## config.mk

```make
export PLATFORM = ihp-sg13g2
export DESIGN_NAME = fetch_unit_flat
export DESIGN_NICKNAME = d
export VERILOG_FILES = /design/src/rtl/fetch_pkg.sv /design/src/rtl/fetch_if.sv /design/src/rtl/fetch_buf.sv /design/src/rtl/fetch_unit.sv /design/src/flat_wrapper.sv
export SDC_FILE = /design/constraint.sdc
export NUM_CORES = 1
export LEC_CHECK = 0
export BUFFER_PORTS_ARGS = -buffer_cell sg13g2_buf_2
export CORE_MARGIN = 17
export CORE_UTILIZATION = 59
export DETAILED_ROUTE_END_ITERATION = 12
export PLACE_DENSITY = 0.82
export REMOVE_ABC_BUFFERS = 1
export SYNTH_ARGS = -nofsm -noshare
export SYNTH_HDL_FRONTEND = slang
export SYNTH_SLANG_ARGS = --single-unit
```

## constraint.sdc

```tcl
create_clock -name clk -period 3.9 [get_ports clk]
set_input_delay 0.78 -clock clk [delete_from_list [all_inputs] [get_ports clk]]
set_output_delay 0.78 -clock clk [all_outputs]
set_load 0.01 [all_outputs]
```

## src/rtl/fetch_pkg.sv

```systemverilog
// Shared types and helpers for the instruction-fetch front end.
package fetch_pkg;

  localparam int unsigned XLEN    = 32;
  localparam int unsigned ILEN    = 32;
  localparam int unsigned IMEM_AW = 30;

  typedef struct packed {
    logic [XLEN-1:0] pc;
    logic [ILEN-1:0] inst;
    logic            fault;
  } fetch_entry_t;

  // Sequential successor of a (possibly misaligned) fetch address; wraps at 2^32.
  function automatic logic [XLEN-1:0] next_seq_pc(input logic [XLEN-1:0] addr);
    return (addr & ~XLEN'(3)) + XLEN'(4);
  endfunction

endpackage

```

## src/rtl/fetch_if.sv

```systemverilog
// Fetch-to-decode valid/ready handshake carrying {pc, inst, fault}.
interface fetch_if;
  import fetch_pkg::*;

  logic            valid;
  logic            ready;
  logic [XLEN-1:0] pc;
  logic [ILEN-1:0] inst;
  logic            fault;

  modport master (output valid, pc, inst, fault, input ready);
  modport slave  (input valid, pc, inst, fault, output ready);

endinterface

```

## src/rtl/fetch_buf.sv

```systemverilog
// Circular FIFO of fetch entries with synchronous flush and a registered head.
module fetch_buf
  import fetch_pkg::*;
#(
  parameter int unsigned DEPTH = 4
) (
  input  logic                       clk,
  input  logic                       rst,
  input  logic                       flush,
  input  logic                       push,
  input  fetch_entry_t               push_entry,
  input  logic                       pop,
  output logic [$clog2(DEPTH+1)-1:0] count,
  output fetch_entry_t               head
);

  localparam int unsigned PW = $clog2(DEPTH);
  localparam int unsigned CW = $clog2(DEPTH+1);

  fetch_entry_t  mem_q [DEPTH];
  fetch_entry_t  mem_d [DEPTH];
  logic [PW-1:0] rd_ptr_q, rd_ptr_d;
  logic [PW-1:0] wr_ptr_q, wr_ptr_d;
  logic [CW-1:0] count_q, count_d;
  fetch_entry_t  head_q, head_d;

  function automatic logic [PW-1:0] ptr_inc(input logic [PW-1:0] p);
    return (p == PW'(DEPTH-1)) ? '0 : p + PW'(1);
  endfunction

  always_comb begin
    mem_d    = mem_q;
    rd_ptr_d = rd_ptr_q;
    wr_ptr_d = wr_ptr_q;
    count_d  = count_q;
    head_d   = head_q;
    if (flush) begin
      rd_ptr_d = '0;
      wr_ptr_d = '0;
      count_d  = '0;
    end else begin
      if (push) begin
        mem_d[wr_ptr_q] = push_entry;
        wr_ptr_d        = ptr_inc(wr_ptr_q);
      end
      if (pop) begin
        rd_ptr_d = ptr_inc(rd_ptr_q);
      end
      count_d = count_q + CW'(push) - CW'(pop);
      // Reading the post-write array gives push-into-empty bypass for free;
      // an empty buffer keeps presenting the last head.
      if (count_d != '0) begin
        head_d = mem_d[rd_ptr_d];
      end
    end
  end

  always_ff @(posedge clk) begin
    mem_q <= mem_d;
  end

  always_ff @(posedge clk or posedge rst) begin
    if (rst) begin
      rd_ptr_q <= '0;
      wr_ptr_q <= '0;
      count_q  <= '0;
      head_q   <= '0;
    end else begin
      rd_ptr_q <= rd_ptr_d;
      wr_ptr_q <= wr_ptr_d;
      count_q  <= count_d;
      head_q   <= head_d;
    end
  end

  assign count = count_q;
  assign head  = head_q;

  a_no_overflow: assert property (@(posedge clk) disable iff (rst)
    !(push && !pop && !flush && count_q == CW'(DEPTH)));

endmodule

```

## src/rtl/fetch_unit.sv

```systemverilog
// Instruction-fetch front end: drives the synchronous ROM, pairs returned words
// with their PC and buffers them for decode; handles redirect and backpressure.
module fetch_unit
  import fetch_pkg::*;
#(
  parameter logic [XLEN-1:0] RESET_PC = 32'h0000_0000,
  parameter int unsigned     DEPTH    = 4
) (
  input  logic               clk,
  input  logic               rst,
  output logic               imem_en,
  output logic [IMEM_AW-1:0] imem_pc,
  input  logic [ILEN-1:0]    imem_inst,
  input  logic               redirect_valid,
  input  logic [XLEN-1:0]    redirect_pc,
  fetch_if.master            out
);

  localparam int unsigned CW = $clog2(DEPTH+1);

  logic [XLEN-1:0] pc_q, pc_d;
  logic            inflight_q, inflight_d;
  logic [XLEN-1:0] inflight_pc_q, inflight_pc_d;
  logic            inflight_fault_q, inflight_fault_d;

  logic [XLEN-1:0] fetch_addr;
  logic            issue;
  logic            push;
  logic            pop;
  logic [CW-1:0]   buf_count;
  fetch_entry_t    push_entry;
  fetch_entry_t    head;

  // Credit counts buffered plus in-flight words only, so out_ready never
  // reaches the ROM enable path.
  always_comb begin
    fetch_addr = redirect_valid ? redirect_pc : pc_q;
    issue      = !rst && (redirect_valid ||
                          (32'(buf_count) + 32'(inflight_q)) < DEPTH);
    push       = inflight_q && !redirect_valid;
    push_entry = '{pc: inflight_pc_q, inst: imem_inst, fault: inflight_fault_q};
  end

  always_comb begin
    pc_d             = pc_q;
    inflight_d       = issue;
    inflight_pc_d    = inflight_pc_q;
    inflight_fault_d = inflight_fault_q;
    if (issue) begin
      inflight_pc_d    = fetch_addr;
      inflight_fault_d = redirect_valid && (redirect_pc[1:0] != 2'b00);
      pc_d             = next_seq_pc(fetch_addr);
    end
  end

  always_ff @(posedge clk or posedge rst) begin
    if (rst) begin
      pc_q             <= RESET_PC;
      inflight_q       <= 1'b0;
      inflight_pc_q    <= '0;
      inflight_fault_q <= 1'b0;
    end else begin
      pc_q             <= pc_d;
      inflight_q       <= inflight_d;
      inflight_pc_q    <= inflight_pc_d;
      inflight_fault_q <= inflight_fault_d;
    end
  end

  fetch_buf #(
    .DEPTH(DEPTH)
  ) u_buf (
    .clk        (clk),
    .rst        (rst),
    .flush      (redirect_valid),
    .push       (push),
    .push_entry (push_entry),
    .pop        (pop),
    .count      (buf_count),
    .head       (head)
  );

  assign imem_en   = issue;
  assign imem_pc   = fetch_addr[XLEN-1:2];
  assign out.valid = (buf_count != '0) && !redirect_valid;
  assign out.pc    = head.pc;
  assign out.inst  = head.inst;
  assign out.fault = head.fault;
  assign pop       = out.valid && out.ready;

endmodule

```

## src/flat_wrapper.sv

```systemverilog
// flat-port wrapper written by rule: the top's interface ports become plain ports
module fetch_unit_flat import fetch_pkg::*;
#(
  parameter logic [XLEN-1:0] RESET_PC = 32'h0000_0000,
  parameter int unsigned     DEPTH    = 4
)
  (clk, rst, imem_en, imem_pc, imem_inst, redirect_valid, redirect_pc, out_valid, out_pc, out_inst, out_fault, out_ready);
  fetch_if out_i ();
  input  logic clk;
  input  logic rst;
  output logic imem_en;
  output logic [IMEM_AW-1:0] imem_pc;
  input  logic [ILEN-1:0] imem_inst;
  input  logic redirect_valid;
  input  logic [XLEN-1:0] redirect_pc;
  output wire logic [$bits(out_i.valid)-1:0] out_valid;
  output wire logic [$bits(out_i.pc)-1:0] out_pc;
  output wire logic [$bits(out_i.inst)-1:0] out_inst;
  output wire logic [$bits(out_i.fault)-1:0] out_fault;
  input wire logic [$bits(out_i.ready)-1:0] out_ready;
  assign out_valid = out_i.valid;
  assign out_pc = out_i.pc;
  assign out_inst = out_i.inst;
  assign out_fault = out_i.fault;
  assign out_i.ready = out_ready;
  fetch_unit #(.RESET_PC(RESET_PC), .DEPTH(DEPTH)) u_core (.clk(clk), .rst(rst), .imem_en(imem_en), .imem_pc(imem_pc), .imem_inst(imem_inst), .redirect_valid(redirect_valid), .redirect_pc(redirect_pc), .out(out_i));
endmodule
```

-- Word level (Yosys, flattened, before mapping)
Cells that the tools add are included.
- add/subtract/negate cells: 6
- $lt $le $gt $ge: 4
- eq/ne operators: 2
- muxes and demuxes: 17
- bitwise operators: 3
- reductions and logical operators: 14
- operators with widths (operator ; count):
    260-bit 2-to-1 mux ; 2
    260-bit bitwise mux ; 1
    65-bit 2-to-1 mux ; 3
    65-bit binary-select mux with 2-bit select ; 1
    65-bit demux with 2-bit select ; 1
    32-bit by 3-bit adder with 32-bit output (second input constant) ; 1
    32-bit by 3-bit less-than comparator with 1-bit output (second input constant) ; 1
    32-bit 2-to-1 mux ; 1
    2-bit 2-to-1 mux ; 7
    3-bit greater-or-equal comparator (second input constant) ; 2
    1-bit logical AND ; 6
    2-bit NOT with 3-bit output ; 2
    3-bit nonzero test ; 2
    2-bit by 1-bit adder with 2-bit output (second input constant) ; 2
    3-bit by 1-bit adder with 4-bit output ; 1
    2-bit == test (second input constant) ; 2
    2-bit nonzero test ; 2
    3-bit by 1-bit adder with 3-bit output ; 1
    3-bit by 1-bit less-than comparator with 1-bit output (second input constant) ; 1
    3-bit 2-to-1 mux ; 1
    3-bit by 1-bit subtractor with 3-bit output ; 1
    1-bit logical NOT ; 2
    2-bit AND reduction ; 1
    1-bit logical OR ; 1
    1-bit NOT ; 1
- register bits: 398
- logic and storage cells: 68

-- Logic depth before layout (Yosys ltp)
Gate-level depths: netlist (run 1).
- depth in word-level cells: 11
- mapped depth: 10

-- By module
From an unflattened synthesis (run 1), not the netlist that was laid out.
- cells, all modules: 1852
- area, all modules: 36280.6 sq um
- by module, submodules not included (module ; instances ; cells each ; area each (sq um) ; seq. area each (sq um)):
    fetch_buf ; 1 ; 1481 ; 29801.4 ; 16264.3
    fetch_unit ; 1 ; 371 ; 6479.1 ; 3135.3

-- Least setup slack after synthesis (run 1)
Ideal clock, no wire load.
- kind: input port to flip-flop
- from: in rst
- to: reg u_core.inflight_pc_q[0]
- library setup time: 130 ps
- arrival: 3105 ps
- data required time: 3770 ps
- slack: 666 ps
- stages: 3
- cells stage by stage: inv_1 -> nand3_1 -> o21ai_1
- longest elaborated chain between the ends: 2
- ends and longest elaborated chain (element ; RTL line ; RTL):
    start: declaration ; flat_wrapper.sv:10 ; input logic rst;
    1-bit logical NOT ; fetch_unit.sv:38 ; issue = !rst && (redirect_valid ||
    1-bit logical AND ; fetch_unit.sv:38 ;
    end signal: assignment ; fetch_unit.sv:65 ; inflight_pc_q <= inflight_pc_d;
    end: declaration ; fetch_unit.sv:23 ; logic [XLEN-1:0] inflight_pc_q, inflight_pc_d;
No other way between the ends.
A chain may end at the register's enable or synchronous reset.

-- Worst setup path after layout (run 1)
- from: in redirect_valid
- to: out imem_pc[23]
- longest elaborated chain between the ends: 1
- ends and longest elaborated chain (element ; RTL line ; RTL):
    start: declaration ; flat_wrapper.sv:14 ; input logic redirect_valid;
    32-bit 2-to-1 mux ; fetch_unit.sv:37 ; fetch_addr = redirect_valid ? redirect_pc : pc_q;
    end: declaration ; flat_wrapper.sv:12 ; output logic [IMEM_AW-1:0] imem_pc;
No other way between the ends.

==> impl_metrics.ini, run 1 <==
[worst_setup_path]
worstRegToRegCells = 8
cp_slowest_cell = buf_1
worstReg2RegEnd = u_core.u_buf.head[34]
crit_type = input pin to output port
rr_startpoint = u_core.inflight_q
ff2ff_setup_slack_ns = 1.73
startpoint_type = input pin
crit_top_cell = buf_1
cp.required_ns = 3.12
crit_buf_inv = 7
crit_fanout = 8
critPathTopFamily = buffers and inverters
crit_arrival_ns = 2.04
cp_cell_sequence = buf_2 -> buf_1 -> buf_1 -> buf_1 -> buf_1 -> nor2b_1 -> a21oi_1 -> inv_1 -> buf_2
slowest_delay_ns = 0.23
endpoint_kind = output port

[clock_network]
cts_root_buffer = buf_8
cts.sinks = 396
clockBufferDepth = 3
cts-hold-fix-buffers = 0
numCtsBuffers = 59
cts_post_setup_buffers_inserted = 0
ctsHtreeMaxLevel = 3
clkLatencyLatePin_ns = 0.33
post_cts_resized = 0
cts_tree = built
clk_pin_slew_ns = 0.03

[die]
start_util_pct = 60.4
die-area_um2 = 72600
die_w_um = 269
io_pins = 165
fp.coreArea_um2 = 54100
die_y_um = 269
n_tap_cell = 0
rows = 61

[synthesis]
netlist_instances = 1208
muxShareOfSynthArea_pct = 28.2
synth_area_per_cell_um2 = 27.1
yosys.area_share.simple_pct = 4.18
yosysSeqAreaShare_pct = 59.3
ys_warn_count = 1
syn_area_um2 = 32700
synth_compound_area_share_pct = 1.86
yosysUniqueCellTypes = 37
ys_seq_elements = 396
ys.flop_type = dfrbpq_1
synth_xor_area_share_pct = 1.33
synth_comb_area_leader = multiplexers

[sta]
rsz0062_at_grt = false
fin_setup_tns_ns = 0
max-slew-margin-rel_pct = 77.2
finalSetupViolCount = 0
fin_skew_ns = 0.00853
fmax_mhz = 355
hold_viol = 0
fin_crit_ns = 2.82
drv_fanout = 0
whs_ns = 0.283
worst_pin_slew_ns = 0.571
finalCritPeriodShare_pct = 72.3
finalMaxSlewViolations = 0

[drt]
drc = 0
detail-route-antenna-nets = 0
first_iter_violations = 546
wl_per_cell_um = 32.3
viasPerCell = 6.11
wirelength_mm = 54.9
wl_metal2_mm = 29.2
vias = 10400
first_pass_iters = 4
wl_metal4_um = 784
wl_metal3_mm = 24.9

[placement]
portBuffers = 164
placedInstanceArea_um2 = 35400
dp_hpwl_mm = 41.6
gp_congestion = 0.545

[grt]
grt_max_degree = 9
grt_pass1_vias = 11600
antenna_found_initial = 0
overflow = 0
grt_pass1_wl_mm = 84.7
track_usage_pct = 9.82

[power]
irDropWorstVdd_uv = 5500
power.density_nw_per_um2 = 334
p_leak_nw = 1310

[hold_path]
hold_path.startpoint = u_core.pc_q[4]
hold-path-cell-count = 2
hold_class = flip-flop to flip-flop
worstHoldEndpoint = u_core.pc_q[4]

[flow_run]
maxCapViolCount = 0

[layout]
drive_above_1_share_pct = 15.0
antennaDiodeCount = 0
nets = 1762
final_common_cell = dfrbpq_1
final_area_um2 = 38200
final_cell_mix = 396 x dfrbpq_1, 369 x mux2_1, 260 x tiehi
syn_to_final_growth_pct = 16.8

[outcome]
status = complete, no violations
==> cell families (layout without fill, tap and decap cells) <==
group,count (synthesis),after routing
mux,437,437
flops,396,396
other cells,1,260
simple gates,146,146
buf+inv,134,366
compound gates,64,64
xor+xnor,30,30
==> where the power goes <==
group / internal (mW) / total, mW / switching (mW)
logic: 1.04 / 1.82 / 0.780
clock network: 2.24 / 3.40 / 1.16
registers: 7.19 / 7.53 / 0.339
total: 10.5 / 12.8 / 2.28
==> final cells by class <==
type | count | area, µm²
clock buffer | 65 | 2750
clock inverter | 1 | 10.9
fill | 2181 | 16000
inverter | 13 | 70.8
multi-input combinational | 677 | 11600
sequential | 396 | 19400
tie | 260 | 1890
timing repair buffer | 287 | 2410
==> per-stage QoR <==
| step | power, mW | std cells | setup WS [ns] | utilization [%] |
|---|---|---|---|---|
| after global placement | 9.32 | 1633 | 1.16 | 65.4 |
| after floorplan | 8.81 | 1346 | -1.90 | - |
| after global routing | 13.2 | 1699 | 0.977 | 70.5 |
| after detailed placement | 9.40 | 1633 | 1.10 | 65.4 |
| final | 12.8 | 1699 | 1.08 | 70.5 |
| after CTS | 12.8 | 1699 | 1.09 | 70.5 |
==> synthesized netlist by cell type, types with 2 or more instances <==
cell | number | area [µm²]
nor4_1 | 2 | 21.8
xnor2_1 | 18 | 261
inv_1 | 13 | 70.8
buf_8 | 27 | 637
a21o_1 | 7 | 88.9
nor2_2 | 3 | 32.7
nand3_1 | 19 | 172
nand2_1 | 53 | 385
dfrbpq_1 | 396 | 19400
nor3_1 | 6 | 54.4
xor2_1 | 12 | 174
a21oi_1 | 11 | 99.8
and4_1 | 2 | 29.0
buf_16 | 2 | 90.7
nand3b_1 | 5 | 63.5
buf_2 | 22 | 200
buf_4 | 19 | 276
and2_1 | 5 | 45.4
nand2b_1 | 5 | 45.4
or2_1 | 2 | 18.1
mux2_1 | 369 | 6700
a22oi_1 | 2 | 21.7
nor2b_1 | 6 | 54.4
nand4_1 | 12 | 131
and3_1 | 3 | 38.1
nor4_2 | 5 | 109
mux4_1 | 65 | 2480
nor2_1 | 12 | 87.1
o21ai_1 | 44 | 399
mux2_2 | 3 | 59.9
nor3_2 | 2 | 32.7
buf_1 | 51 | 370
==> routing by layer <==
layer	GRT usage (%)	vias to the layer above	part of all wire, %
Metal1	-	5430	-
Metal2	23.7	4831	53
Metal3	16.2	123	45
Metal4	0.153	0	1.4
Metal5	0	-	0
==> worst min-delay path, stage by stage, from the launching register on <==
cell and delay (ns):
dfrbpq_1 0.17, nand2_1 0.04, o21ai_1 0.04
==> flip-flops by register name (all words and copies together) (netlist names) <==
name	flops
u_core.u_buf.head	65
u_core.inflight_q	1
u_core.u_buf.count	3
u_core.inflight_pc_q	32
u_core.u_buf.rd_ptr_q	2
u_core.pc_q	30
u_core.inflight_fault_q	1
u_core.u_buf.mem_q	260
u_core.u_buf.wr_ptr_q	2
==> worst max-delay path by stage <==
stage	from	to	slack (ns)	depth (start not counted)
global placement	redirect_valid	imem_pc[23]	1.16	9
CTS	redirect_valid	imem_pc[23]	1.09	9
finish	redirect_valid	imem_pc[23]	1.08	9
detailed placement	redirect_valid	imem_pc[23]	1.10	9
global route	redirect_valid	imem_pc[23]	0.98	9
floorplan	redirect_valid	u_core.u_buf.head[0]	-1.90	5
Note: power is estimated with default switching activity, not from simulation.
==> run 2, diff against run 1 <==
CORE_UTILIZATION = 53   (was 59)
PLACE_DENSITY = 0.78   (was 0.82)
clock period = 2.45 ns   (was 3.9 ns; I/O delays follow)
==> impl_metrics.ini, run 2 (synthesized netlist as in run 1, its figures left out) <==
[sta]
fmax_mhz = 517
max-slew-margin-rel_pct = 84.0
finalSetupViolCount = 0
worst_pin_slew_ns = 0.401
hold_viol = 0
fin_skew_ns = 0.0145
fin_crit_ns = 1.94
finalMaxSlewViolations = 0
rsz0062_at_grt = false
setup_ws_ns = 0.515
finalCritPeriodShare_pct = 79.0
drv_fanout = 0

[power]
irDropWorstVdd_uv = 7150
p_leak_nw = 1700
power.density_nw_per_um2 = 527

[worst_setup_path]
cp.required_ns = 1.96
startpoint_type = input pin
endpoint_kind = output port
crit_fanout = 8
crit_type = input pin to output port
crit_arrival_ns = 1.45

[clock_network]
clk_pin_slew_ns = 0.03
clkLatencyLatePin_ns = 0.34
cts_root_buffer = buf_8
ctsHtreeMaxLevel = 3
cts_post_setup_buffers_inserted = 0
cts-hold-fix-buffers = 0
cts_tree = built
cts.sinks = 396
numCtsBuffers = 59
clockBufferDepth = 3
post_cts_resized = 0

[placement]
placedInstanceArea_um2 = 35800
dp_hpwl_mm = 43.4
dp_slack_ns = 0.258
gp_congestion = 0.544
dpl.cell_count = 1660
portBuffers = 164

[die]
rows = 65
die_y_um = 282
die_w_um = 282
io_pins = 165
n_tap_cell = 0
die-area_um2 = 79700
start_util_pct = 53.7
fp.coreArea_um2 = 60900

[grt]
antenna_found_initial = 0
track_usage_pct = 9.19
grt_pass1_wl_mm = 86.6
grt_pass1_vias = 11700
overflow = 0
grt_max_degree = 9

[flow_run]
maxCapViolCount = 0

[drt]
viasPerCell = 6.05
first_pass_iters = 4
vias = 10400
drc = 0
detail-route-antenna-nets = 0
wl_per_cell_um = 32.6
first_iter_violations = 466
wirelength_mm = 56.3

[outcome]
status = complete, no violations

[layout]
final_cell_mix = 396 x dfrbpq_1, 369 x mux2_1, 260 x tiehi
largest_register_ff_count = 260
drive_above_1_share_pct = 16.6
antennaDiodeCount = 0
fillCellCount = 2713
finalNonFillerCells = 1726
syn_to_final_growth_pct = 17.9
nets = 1789
final_common_cell = dfrbpq_1
final_area_um2 = 38500
largest_register = u_core.u_buf.mem_q

[hold_path]
hold_class = flip-flop to flip-flop
[run 2: cell types whose count changed in the layout (fill, tap and decap cells not counted), sizes merged]
cell,delta
buf,+27
[run 2: final cells by class]
cell class | count | area [µm²] | area share [%]
flip-flops and latches | 396 | 19400 | 50.3
multi-input cells | 677 | 11600 | 30.2
repair buffers | 314 | 2770 | 7.18
clock buffers | 65 | 2750 | 7.14
tie cells | 260 | 1890 | 4.90
inverters | 13 | 70.8 | 0.184
clock inverters | 1 | 10.9 | 0.0283
[run 2: layer usage]
| layer | GRT usage (%) | vias up | routed length, µm |
|---|---|---|---|
| Metal2 | 21.8 | 4818 | 29500 |
| Metal4 | 0 | 8 | 746 |
| Metal1 | - | 5488 | - |
| Metal5 | 0 | - | 79 |
| Metal3 | 15.6 | 128 | 26000 |
[run 2: worst max-delay path: stages]
cell	delay, ns
buf_2	0.14
buf_1	0.21
buf_1	0.19
nor2b_1	0.06
a21oi_1	0.16
inv_1	0.09
buf_2	0.10
[run 2: worst paths after layout]
check                                  startpoint                        to  slack (ns)  cells after the start
worst max-delay path               redirect_valid               imem_pc[23]        0.51                      7
worst min-delay path               u_core.pc_q[5]            u_core.pc_q[5]        0.29                      2
worst max register to register  u_core.inflight_q     u_core.u_buf.head[46]        0.65                      8
worst min register to register     u_core.pc_q[5]            u_core.pc_q[5]        0.29                      2
max in group asynchronous                     rst     u_core.u_buf.head[61]        1.15                      5
min in group asynchronous                     rst  u_core.inflight_pc_q[18]        0.68                      3
[run 2: report_power, final]
group          switching [mW]  internal (mW)
clock                    1.86           3.57
combinational            1.25           1.67
sequential              0.535           11.4
total                    3.64           16.7
[run 2: per-stage QoR]
stage	util [%]	total power, mW	hold WS [ns]	TNS [ns]
3_5_place_dp	58.8	15.0	0.279	0
6_report	63.3	20.3	0.285	0
2_1_floorplan	-	14.0	0.262	-286.74
3_3_place_gp	58.8	14.9	0.275	0
5_1_grt	63.3	21.0	0.304	0
4_1_cts	63.3	20.4	0.284	0
